--- config.mk ---
export PLATFORM = ihp-sg13g2
export DESIGN_NAME = time_stream_deframer
export DESIGN_NICKNAME = d
export VERILOG_FILES = /design/src/rtl/time_frame_pkg.sv /design/src/rtl/bcd_nibble_check.sv /design/src/rtl/time_stream_deframer.sv
export SDC_FILE = /design/constraint.sdc
export NUM_CORES = 1
export LEC_CHECK = 0
export BUFFER_PORTS_ARGS = -buffer_cell sg13g2_buf_2
export CAP_MARGIN = 5
export CORE_ASPECT_RATIO = 1.1
export CORE_MARGIN = 24
export CORE_UTILIZATION = 63
export CTS_BUF_LIST = sg13g2_buf_8
export DETAILED_ROUTE_END_ITERATION = 6
export PLACE_DENSITY = 0.87
export SLEW_MARGIN = 30
export SYNTH_ARGS = -nofsm -noshare
export SYNTH_HDL_FRONTEND = slang
export SYNTH_SLANG_ARGS = --single-unit
--- constraint.sdc ---
create_clock -name clkc -period 3 [get_ports clkc]
set_input_delay 0.3 -clock clkc [delete_from_list [all_inputs] [get_ports clkc]]
set_output_delay 0.3 -clock clkc [all_outputs]
set_load 0.05 [all_outputs]
--- src/rtl/time_frame_pkg.sv ---
// Frame definition shared by the time-digit multiplexer and its deframer:
// separator/fault codes, nibble positions and the acquisition states.
package time_frame_pkg;

   localparam logic [3:0] SEP       = 4'd10;
   localparam logic [3:0] FAULT     = 4'd12;
   localparam int         FRAME_LEN = 8;
   localparam int         POS_W     = $clog2(FRAME_LEN);

   localparam logic [POS_W-1:0] POS_MS_LO  = 3'd0;
   localparam logic [POS_W-1:0] POS_MS_HI  = 3'd1;
   localparam logic [POS_W-1:0] POS_SEP0   = 3'd2;
   localparam logic [POS_W-1:0] POS_S_LO   = 3'd3;
   localparam logic [POS_W-1:0] POS_S_HI   = 3'd4;
   localparam logic [POS_W-1:0] POS_SEP1   = 3'd5;
   localparam logic [POS_W-1:0] POS_MIN_LO = 3'd6;
   localparam logic [POS_W-1:0] POS_MIN_HI = 3'd7;

   typedef enum logic [1:0] {
      ST_HUNT,
      ST_GAP,
      ST_CONFIRM,
      ST_LOCK
   } frame_state_t;

   typedef struct packed {
      logic [7:0] ms;
      logic [7:0] sec;
      logic [7:0] mins;
   } time_bcd_t;

   function automatic logic is_sep_pos(input logic [POS_W-1:0] pos);
      return (pos == POS_SEP0) || (pos == POS_SEP1);
   endfunction

endpackage

--- src/rtl/bcd_nibble_check.sv ---
// Flags a nibble that does not belong at its frame position; combinational.
// Backpressure: none.
module bcd_nibble_check
   import time_frame_pkg::*;
(
   input  logic [3:0]       nibble,
   input  logic [POS_W-1:0] pos,
   output logic             bad
);

   // The fault code is already out of BCD range; it is named so the intent is visible.
   always_comb begin
      if (is_sep_pos(pos)) begin
         bad = (nibble != SEP);
      end else begin
         bad = (nibble > 4'd9) || (nibble == FAULT);
      end
   end

endmodule

--- src/rtl/time_stream_deframer.sv ---
// Aligns to the 8-nibble time stream and commits {ms,s,min} BCD snapshots; commit on the min_hi sample.
// Backpressure: none, one nibble is consumed every clkc cycle.
module time_stream_deframer
   import time_frame_pkg::*;
#(
   parameter int MISS_MAX = 2
) (
   input  logic       clkc,
   input  logic       rst,
   input  logic [3:0] inc,
   output logic [7:0] out_ms,
   output logic [7:0] out_s,
   output logic [7:0] out_min,
   output logic       frame_valid,
   output logic       locked,
   output logic       err
);

   localparam int                MISS_W      = $clog2(MISS_MAX + 1);
   localparam logic [MISS_W-1:0] MISS_LAST   = MISS_W'(MISS_MAX - 1);
   localparam logic [2:0]        GAP_CONFIRM = 3'd2;
   localparam logic [2:0]        GAP_GIVE_UP = 3'd6;

   frame_state_t      state, state_nxt;
   logic [POS_W-1:0]  pos, pos_nxt, chk_pos;
   logic [2:0]        gap, gap_nxt;
   logic [MISS_W-1:0] miss, miss_nxt;
   logic              frame_bad, frame_bad_nxt;

   logic              nib_bad;
   logic              is_sep;
   logic              tracking;
   logic              err_hit;
   logic              commit;
   logic              cap_ms_lo, cap_ms_hi, cap_s_lo, cap_s_hi, cap_min_lo;

   logic [3:0]        sh_ms_lo, sh_ms_hi, sh_s_lo, sh_s_hi, sh_min_lo;
   time_bcd_t         snap;

   // pos holds the position of the last accepted nibble, so the incoming one sits at pos+1.
   assign chk_pos = pos + 3'd1;
   assign is_sep  = (inc == SEP);

   bcd_nibble_check u_check (
      .nibble (inc),
      .pos    (chk_pos),
      .bad    (nib_bad)
   );

   always_ff @(posedge clkc) begin
      if (rst) begin
         state     <= ST_HUNT;
         pos       <= '0;
         gap       <= '0;
         miss      <= '0;
         frame_bad <= 1'b0;
      end else begin
         state     <= state_nxt;
         pos       <= pos_nxt;
         gap       <= gap_nxt;
         miss      <= miss_nxt;
         frame_bad <= frame_bad_nxt;
      end
   end

   always_comb begin
      state_nxt     = state;
      pos_nxt       = pos;
      gap_nxt       = gap;
      miss_nxt      = miss;
      frame_bad_nxt = frame_bad;
      unique case (state)
         ST_HUNT: begin
            if (is_sep) begin
               state_nxt = ST_GAP;
               gap_nxt   = '0;
            end
         end
         ST_GAP: begin
            // Separators three cycles apart can only be pos 2 then pos 5.
            if (is_sep) begin
               if (gap == GAP_CONFIRM) begin
                  state_nxt = ST_CONFIRM;
                  pos_nxt   = POS_SEP1;
               end
               gap_nxt = '0;
            end else if (gap == GAP_GIVE_UP) begin
               state_nxt = ST_HUNT;
               gap_nxt   = '0;
            end else begin
               gap_nxt = gap + 3'd1;
            end
         end
         ST_CONFIRM: begin
            pos_nxt = chk_pos;
            if (nib_bad) begin
               state_nxt = ST_HUNT;
               pos_nxt   = '0;
            end else if (chk_pos == POS_SEP0) begin
               state_nxt     = ST_LOCK;
               frame_bad_nxt = 1'b0;
               miss_nxt      = '0;
            end
         end
         ST_LOCK: begin
            pos_nxt = chk_pos;
            if (nib_bad) begin
               frame_bad_nxt = 1'b1;
            end
            if (chk_pos == POS_MIN_HI) begin
               frame_bad_nxt = 1'b0;
               if (!frame_bad && !nib_bad) begin
                  miss_nxt = '0;
               end else if (miss == MISS_LAST) begin
                  state_nxt = ST_HUNT;
                  miss_nxt  = '0;
                  pos_nxt   = '0;
               end else begin
                  miss_nxt = miss + MISS_W'(1);
               end
            end
         end
         default: begin
            state_nxt = ST_HUNT;
         end
      endcase
   end

   always_comb begin
      tracking   = (state == ST_CONFIRM) || (state == ST_LOCK);
      err_hit    = tracking && nib_bad;
      commit     = (state == ST_LOCK) && (chk_pos == POS_MIN_HI) && !frame_bad && !nib_bad;
      cap_ms_lo  = tracking && (chk_pos == POS_MS_LO);
      cap_ms_hi  = tracking && (chk_pos == POS_MS_HI);
      cap_s_lo   = tracking && (chk_pos == POS_S_LO);
      cap_s_hi   = tracking && (chk_pos == POS_S_HI);
      cap_min_lo = tracking && (chk_pos == POS_MIN_LO);
   end

   always_ff @(posedge clkc) begin
      if (rst) begin
         sh_ms_lo    <= '0;
         sh_ms_hi    <= '0;
         sh_s_lo     <= '0;
         sh_s_hi     <= '0;
         sh_min_lo   <= '0;
         snap        <= '0;
         frame_valid <= 1'b0;
         locked      <= 1'b0;
         err         <= 1'b0;
      end else begin
         if (cap_ms_lo)  sh_ms_lo  <= inc;
         if (cap_ms_hi)  sh_ms_hi  <= inc;
         if (cap_s_lo)   sh_s_lo   <= inc;
         if (cap_s_hi)   sh_s_hi   <= inc;
         if (cap_min_lo) sh_min_lo <= inc;
         // min_hi is taken straight from the bus so the commit lands on its own sample.
         if (commit) begin
            snap.ms   <= {sh_ms_hi, sh_ms_lo};
            snap.sec  <= {sh_s_hi, sh_s_lo};
            snap.mins <= {inc, sh_min_lo};
         end
         frame_valid <= commit;
         locked      <= (state_nxt == ST_LOCK);
         err         <= err_hit;
      end
   end

   assign out_ms  = snap.ms;
   assign out_s   = snap.sec;
   assign out_min = snap.mins;

endmodule

==> impl_metrics.ini, run 1 <==
[die]
start_util_pct = 67.3
placementRows = 24
boundaryPins = 33
core_um2 = 7970
well_tap_count = 0
die_h_um = 145
fp.dieArea_um2 = 19700
die_w_um = 136

[grt]
grt_usage_pct = 6.48
grt_overflow = 0
grt_max_degree = 17
grt_antenna_before_repair = 0
grt_pass1_wl_um = 14400
grt_pass1_vias = 2289

[synth]
ys_warn_count = 1
syn-cell-area_um2 = 5370
avgSynthCellArea_um2 = 18.0
synthCells = 298
synth.distinct_cells = 32
synth-seq-area-share_pct = 53.0
ys_seq_elements = 58

[clock_network]
cts_resized = 0
cts.sinks = 58
post_cts.repair.setup_buffers = 0
cts_tree = done
cts_buffers = 17
cts_max_path_buffers = 2
htreeDepth = 4
cts-root-buf = buf_8
clkTransAtPathRegs_ns = 0.03
clock_latency_ns = 0.22
ctsHoldBuffers = 0

[setup_path]
max_stage_delay_ns = 0.38
cp_data_required_time_ns = 3.09
timing.rr.start = pos[0]$_SDFFE_PP0P_
reg2reg_slack_ns = 1.15
crit_path_start = pos[0]$_SDFFE_PP0P_
worst_setup_path_end_kind = flip-flop
r2r-end = out_ms[5]$_SDFFE_PP0P_
cp_common_cell = buf_1
crit_type = reg2reg
worst_r2r_path_depth = 8
slowest_stage = a221oi_1
worstPathArrival_ns = 1.94
cp_cell_sequence = buf_1 -> nand2b_1 -> a221oi_1 -> or4_1 -> buf_1 -> buf_1 -> nand2_1 -> a21oi_2
critPathCapture = out_ms[5]$_SDFFE_PP0P_
crit_fanout = 8
cp-start-kind = flip-flop

[layout]
final_cells = 414
diodes = 0
final_net_count = 416
syn2layout_area_growth_pct = 19.1
layout-drive-gt1-share_pct = 22.2
final_util_pct = 80.2
post-route-cell-area_um2 = 6390

[detailed_routing]
routed_wl_um = 8890
metal2_length_um = 5360
dr_wl_metal4_um = 121
initialDrtViolationCount = 144
drc = 0
avgViaCountPerCell = 5.45
route.top_layer_used = Metal4
antenna_left = 0
wire_per_inst_um = 21.5
dr.pass1.iters = 4
wl_metal3_um = 3410
num_vias = 2256

[timing]
setup_viol_count_final = 0
slew_headroom_pct = 81.4
drv_fanout = 1
rsz0062_at_grt = false
hold_viol = 0
slew_violations = 0
post-route-min-period_ns = 1.85
max_freq_mhz = 541
fin_skew_ns = 0.00647
fin_crit_sh_pct = 61.7
worst_slew_pin_slew_ns = 0.467
setup_tns_ns = 0

[run_status]
violations = fanout limit
status = finished, violations left

[hold_path]
hold_class = in2reg

[placement]
numPortBuffers = 32
placedCellCount = 391
postPlaceCellArea_um2 = 5950
hpwlAfterDp_um = 6810
gp_congestion = 0.462

[power_and_ir_drop]
vdd_drop_max_mv = 4.26
leakage_nw = 137
power_density_nw_per_um2 = 269
p_total_mw = 1.72

[flow_run]
cap_violations = 0
-- cell families (layout without fill, tap and decap cells) --
| family | after synthesis | count (layout) | share of synthesized area [%] |
|---|---|---|---|
| other | 1 | 58 | 0.135 |
| buffers and inverters | 25 | 84 | 5.82 |
| and+or+nand+nor | 144 | 144 | 24.1 |
| AOI/OAI and AO/OA | 53 | 53 | 11.4 |
| DFF | 58 | 58 | 53.0 |
| muxes | 14 | 14 | 4.73 |
| xor gates and xnor gates | 3 | 3 | 0.812 |
-- per-layer routing --
layer	up-vias	track usage (%)
Metal5	-	0
Metal2	1011	17.1
Metal3	37	9.57
Metal4	0	0
Metal1	1208	-
-- worst min-delay path by stage --
stage,start,end,cells after the start
finish,rst,state[1]$_SDFF_PP0_,2
global route,rst,gap[0]$_SDFFE_PP0P_,2
CTS,rst,state[1]$_SDFF_PP0_,2
detailed placement,miss[1]$_SDFFE_PP0P_,miss[1]$_SDFFE_PP0P_,2
global placement,miss[1]$_SDFFE_PP0P_,miss[1]$_SDFFE_PP0P_,2
floorplan,miss[1]$_SDFFE_PP0P_,miss[1]$_SDFFE_PP0P_,2
-- worst max-delay path, delay by kind of cell, from the launching register on --
kind                   cells  cell delay (ns)
AOI/OAI and AO/OA          2             0.46
and+or+nand+nor            3             0.50
DFF                        1             0.20
buffers and inverters      3             0.55
-- Yosys cell counts --
library cell	instances	share of area (%)
a21o_1	3	0.71
a21oi_1	20	3.4
a21oi_2	21	5.7
a221oi_1	1	0.27
a22oi_1	1	0.20
and2_1	6	1.0
buf_1	7	0.95
buf_16	1	0.85
buf_2	4	0.68
buf_8	6	2.6
dfrbpq_1	58	53
inv_1	7	0.71
mux2_1	14	4.7
nand2_1	43	5.8
nand2_2	20	4.1
nand2b_1	16	2.7
nand3_1	3	0.51
nand3b_1	3	0.71
nand4_1	2	0.41
nor2_1	12	1.6
nor2b_1	14	2.4
nor2b_2	1	0.24
nor3_1	12	2.0
nor4_1	3	0.61
nor4_2	1	0.41
o21ai_1	7	1.2
or2_1	5	0.85
or3_1	1	0.24
or4_1	2	0.54
tiehi	1	0.14
xnor2_1	2	0.54
xor2_1	1	0.27
-- report_power, final --
group          internal, mW  switching (mW)
Sequential             1.05         0.00108
Clock                 0.416           0.218
Combinational       0.00836          0.0276
Total                  1.47           0.247
-- per-stage QoR --
| stage | setup slack [ns] | hold WS (ns) |
|---|---|---|
| finish | 1.15 | 0.248 |
| global route | 0.985 | 0.246 |
| CTS | 1.16 | 0.246 |
| detailed placement | 1.08 | 0.268 |
| global placement | 1.15 | 0.263 |
| floorplan | 1.69 | 0.254 |
-- cell type report --
type                       count  area (µm²)
clock buffer                  17         401
clock inverter                 6        32.7
fill                         329        1580
inverter                       7        38.1
multi-input combinational    214        2200
sequential                    58        2840
tie                           58         421
timing repair buffer          54         450
-- placed cells by master (no fill, tap or decap), types with 6 or more instances in the layout --
cell type	instances
mux2_1	14
buf_8	17
nand2b_1	16
nor2_1	12
nand2_1	43
nor3_1	12
buf_2	32
inv_1	13
buf_1	22
tiehi	58
and2_1	6
a21oi_2	21
dfrbpq_1	58
a21oi_1	20
nor2b_1	14
o21ai_1	7
nand2_2	20
-- registers in the layout, indices dropped and copies added (netlist names) --
name,cells
out_ms,8
out_s,8
sh_ms_lo,4
sh_min_lo,4
sh_s_lo,4
frame_bad,1
miss,2
frame_valid,1
sh_s_hi,4
state,2
out_min,8
sh_ms_hi,4
gap,3
locked,1
pos,3
err,1
Note: power is estimated with default switching activity, not from simulation.
==> run 2, diff against run 1 <==
ABC_AREA = 1   (was not set)
CORE_UTILIZATION = 53   (was 63)
PLACE_DENSITY = 0.79   (was 0.87)
clock period = 1.6 ns   (was 3 ns; I/O delays follow)
==> run 2 against run 1 <==
  * The run still ends with fanout limit unresolved
  * Sequential power increased by 88%
  * Final cell count increased by 1.9%
  * Sequential share of layout area increased by 3.1 points
  * Area after synthesis decreased by 8.5%
  * Largest cell class unchanged
  * Global-route usage decreased by 0.58 points
  * Clock power increased by 89%
  * Final area decreased by 6.5%
  * Synthesized cell count increased by 1.3%
  * Fmax increased by 33%
  * Clock skew decreased by 0.0031 ns
  * Worst hold slack got worse by 0.14 ns
==> impl_metrics.ini, run 2 <==
[run_status]
status = finished, violations left
violations = fanout limit

[die]
well_tap_count = 0
core_um2 = 9010
die_h_um = 149
start_util_pct = 54.5
placementRows = 26
die_w_um = 140
fp.dieArea_um2 = 20800
boundaryPins = 33

[layout]
syn2layout_area_growth_pct = 21.7
layout_common_cells = inv_1, dfrbpq_1, tiehi
diodes = 0
final_common_cell = inv_1
layout-drive-gt1-share_pct = 12.3
final_net_count = 424

[timing]
slew_violations = 0
setup_viol_count_final = 0
worst_slew_pin_slew_ns = 0.496
slew_headroom_pct = 80.2
post-route-min-period_ns = 1.39
max_freq_mhz = 718
fin_crit_sh_pct = 87.0
setup_tns_ns = 0
fin_skew_ns = 0.00336
drv_fanout = 1
rsz0062_at_grt = false
postLayoutSetupSlackWorst_ns = 0.208
hold_viol = 0

[grt]
grt_pass1_wl_um = 13200
grt_antenna_before_repair = 0
grt_overflow = 0
grt_pass1_vias = 2163
grt_usage_pct = 5.91
grt_max_degree = 17

[power_and_ir_drop]
vdd_drop_max_mv = 4.40
power_density_nw_per_um2 = 541
leakage_nw = 214

[setup_path]
reg2reg_slack_ns = 0.21
crit_fanout = 8
cp_cell_sequence = nor2_1 -> nand2_1 -> nand3_1 -> and2_1 -> nand3_1 -> buf_2 -> buf_1 -> buf_1 -> a21oi_1
crit_type = reg2reg
cp_data_required_time_ns = 1.69
worst_r2r_path_depth = 9
critPathCapture = out_ms[1]$_SDFFE_PP0P_
crit_path_start = pos[0]$_SDFFE_PP0P_
timing.rr.start = pos[0]$_SDFFE_PP0P_
worst_setup_path_end_kind = flip-flop
r2r-end = out_ms[1]$_SDFFE_PP0P_
slowest_stage = dfrbpq_1
max_stage_delay_ns = 0.25
worstPathArrival_ns = 1.48
cp-start-kind = flip-flop

[synth]
synth-seq-area-share_pct = 57.9
yosys.area_share.simple_pct = 11.1
synth_most_common_cell = inv_1
synth_comb_area_leader = compound AO/OA/AOI/OAI gates
synth_common_cells = inv_1, dfrbpq_1, a21oi_1
synth_area_leaders = dfrbpq_1, a21oi_1, o21ai_1, inv_1, nor3_1
syn-cell-area_um2 = 4910
synth_xor_xnor_area_share_pct = 0.591
ys_warn_count = 1
avgSynthCellArea_um2 = 16.3
synth_top_area_cell = dfrbpq_1
synth_top_area_share_pct = 57.9
synth.distinct_cells = 22
synthFlopType = dfrbpq_1
synth_compound_area_share_pct = 18.7
synthCells = 302
synthMuxAreaShare_pct = 0
ys_seq_elements = 58

[detailed_routing]
initialDrtViolationCount = 118
drc = 0
routed_wl_um = 8350
num_vias = 2225
dr.pass1.iters = 4
dr_wl_metal4_um = 356
wire_per_inst_um = 19.8
metal2_length_um = 4800
avgViaCountPerCell = 5.27
antenna_left = 0
wl_metal3_um = 3190

[clock_network]
post_cts.repair.setup_buffers = 0
cts_max_path_buffers = 2
cts_tree = done
cts-root-buf = buf_8
clkTransAtPathRegs_ns = 0.03
cts.sinks = 58
clock_latency_ns = 0.22
cts_buffers = 17
cts_resized = 0
htreeDepth = 4
ctsHoldBuffers = 0

[placement]
gp_congestion = 0.494
numPortBuffers = 32
hpwlAfterDp_um = 6430
dp_slack_ns = 0.218

[hold_path]
hold_start = rst
hold_class = in2reg

[flow_run]
cap_violations = 0
[run 2: report_power, final]
part	internal (mW)	total (mW)	switching (mW)
sequential	1.97	1.97	0.00138
clock	0.781	1.20	0.415
combinational	0.0160	0.0709	0.0549
[run 2: cell families after synthesis]
group                  Yosys count
AND/OR/NAND/NOR                 65
other                            1
flip-flops                      58
buffers and inverters           75
XOR/XNOR                         2
AO/OA/AOI/OAI                  101
[run 2: routing by layer]
layer	part of all wire (%)	track usage [%]
Metal5	0	0
Metal4	4.3	0
Metal3	38	7.85
Metal2	58	17.0
[run 2: worst max-delay path, delay by kind of cell (launching register included)]
kind | cells | cell delay [ns]
buffers and inverters | 3 | 0.39
AOI/OAI and AO/OA | 1 | 0.09
and+or+nand+nor | 5 | 0.53
DFF | 1 | 0.25
[run 2: cell type report]
cell class | instances | area [µm²]
fill | 481 | 3040
inverter | 59 | 321
timing repair buffer | 56 | 466
clock buffer | 17 | 401
sequential | 58 | 2840
multi-input combinational | 168 | 1490
tie | 58 | 421
clock inverter | 6 | 32.7
[run 2: worst min-delay path by stage]
stage,end,cells past startpoint
2_1_floorplan,miss[1]$_SDFFE_PP0P_,1
3_3_place_gp,miss[1]$_SDFFE_PP0P_,1
3_5_place_dp,miss[1]$_SDFFE_PP0P_,1
4_1_cts,frame_valid$_SDFF_PP0_,2
5_1_grt,frame_valid$_SDFF_PP0_,2
6_report,frame_valid$_SDFF_PP0_,2
[run 2: metrics by stage]
| step | power [mW] | area (µm²) | hold WS, ns | std cells | util (%) |
|---|---|---|---|---|---|
| final | 3.24 | 5970 | 0.111 | 422 | 66.3 |
| after CTS | 3.25 | 5970 | 0.113 | 422 | 66.3 |
| after floorplan | 2.03 | 5320 | 0.257 | 359 | - |
| after global routing | 3.34 | 5970 | 0.111 | 422 | 66.3 |
| after global placement | 2.05 | 5540 | 0.266 | 399 | 61.5 |
| after detailed placement | 2.05 | 5540 | 0.268 | 399 | 61.5 |
==> run 3, diff against run 2 <==
==> constraint.sdc (replaced) <==
create_clock -name clkc -period 1.6 [get_ports clkc]
set_input_delay 0.32 -clock clkc [delete_from_list [all_inputs] [get_ports clkc]]
set_output_delay 0.32 -clock clkc [all_outputs]
set_load 0.05 [all_outputs]
==> run 3 against run 2 <==
  * The run still ends with fanout limit unresolved
  * Register-to-register slack hardly changed
  * Non-clock buffer count decreased by 3
  * Final cell count decreased by 0.71%
  * Sequential share of layout area hardly changed
==> impl_metrics.ini, run 3 (synthesis gave the netlist of run 2 again) <==
[setup_path]
cp_data_required_time_ns = 1.69
worstPathArrival_ns = 1.48
crit_fanout = 8
cp-start-kind = flip-flop
crit_type = reg2reg
worst_setup_path_end_kind = flip-flop

[grt]
grt_antenna_before_repair = 0
grt_max_degree = 17
grt_pass1_wl_um = 12900
grt_usage_pct = 5.57
grt_overflow = 0
grt_pass1_vias = 2110

[die]
boundaryPins = 33
core_um2 = 9010
die_h_um = 149
placementRows = 26
start_util_pct = 54.5
fp.dieArea_um2 = 20800
well_tap_count = 0
die_w_um = 140

[timing]
hold-worst-slack_ns = 0.266
fin_skew_ns = 0.00390
max_freq_mhz = 716
rsz0062_at_grt = false
worst_slew_pin_slew_ns = 0.502
fin_crit_sh_pct = 87.3
setup_tns_ns = 0
setup_viol_count_final = 0
hold_viol = 0
post-route-min-period_ns = 1.40
slew_violations = 0
slew_headroom_pct = 80.0
drv_fanout = 1

[run_status]
status = finished, violations left
violations = fanout limit

[layout]
diodes = 0
post-route-cell-area_um2 = 5980
syn2layout_area_growth_pct = 21.8
final_common_cell = inv_1
final_util_pct = 66.4
final_net_count = 421
layout_common_cells = inv_1, dfrbpq_1, tiehi
layout-drive-gt1-share_pct = 13.1

[placement]
numPortBuffers = 32
gp_congestion = 0.491
postPlaceCellArea_um2 = 5540
hpwlAfterDp_um = 5940

[clock_network]
clkTransAtPathRegs_ns = 0.03
ctsHoldBuffers = 0
cts_resized = 0
cts_max_path_buffers = 2
cts_tree = done
cts_buffers = 17
htreeDepth = 4
cts.sinks = 58
post_cts.repair.setup_buffers = 0
clock_latency_ns = 0.22
cts-root-buf = buf_8

[power_and_ir_drop]
power_density_nw_per_um2 = 540
vdd_drop_max_mv = 4.46
p_total_mw = 3.23
leakage_nw = 218

[detailed_routing]
wl_metal3_um = 3030
wire_per_inst_um = 18.3
metal2_length_um = 4370
routed_wl_um = 7670
antenna_left = 0
avgViaCountPerCell = 5.14
num_vias = 2153
dr_wl_metal4_um = 256
initialDrtViolationCount = 120
dr.pass1.iters = 4
route.top_layer_used = Metal5
drc = 0

[hold_path]
hold_class = in2reg

[flow_run]
cap_violations = 0
-- run 3: metal layers --
layer,vias up,GRT usage [%]
Metal2,905,15.5
Metal4,3,0.0907
Metal1,1200,-
Metal5,-,0
Metal3,45,7.71
-- run 3: power by group --
group	switching, mW	internal (mW)
combinational	0.0537	0.0165
clock	0.410	0.781
sequential	0.00146	1.97
total	0.465	2.76
-- run 3: path summary, 6_finish.rpt --
path,start,end,slack [ns],depth (start not counted)
min reg2reg,miss[1]$_SDFFE_PP0P_,miss[1]$_SDFFE_PP0P_,0.27,1
min,rst,frame_valid$_SDFF_PP0_,0.27,2
max,pos[1]$_SDFFE_PP0P_,out_s[0]$_SDFFE_PP0P_,0.20,9
max reg2reg,pos[1]$_SDFFE_PP0P_,out_s[0]$_SDFFE_PP0P_,0.20,9
-- run 3: area by class of cell --
type / instances / area, µm²
Inverter: 59 / 321
Tie cell: 58 / 421
Clock buffer: 17 / 401
Timing Repair Buffer: 53 / 470
Sequential cell: 58 / 2840
Fill cell: 475 / 3030
Multi-Input combinational cell: 168 / 1490
Clock inverter: 6 / 32.7
-- run 3: critical path: stages (launching register included) --
cell and delay, ns:
dfrbpq_1 0.24, inv_1 0.08, nor2_1 0.09, inv_1 0.06, nor3_1 0.19, nand3_1 0.20
buf_8 0.13, buf_2 0.11, buf_1 0.08, a21oi_1 0.09
-- run 3: stage by stage --
step | worst slack, ns | cells
after floorplan | 0.325 | 359
after global routing | 0.0420 | 419
after CTS | 0.219 | 419
after global placement | 0.218 | 396
final | 0.202 | 419
after detailed placement | 0.151 | 396
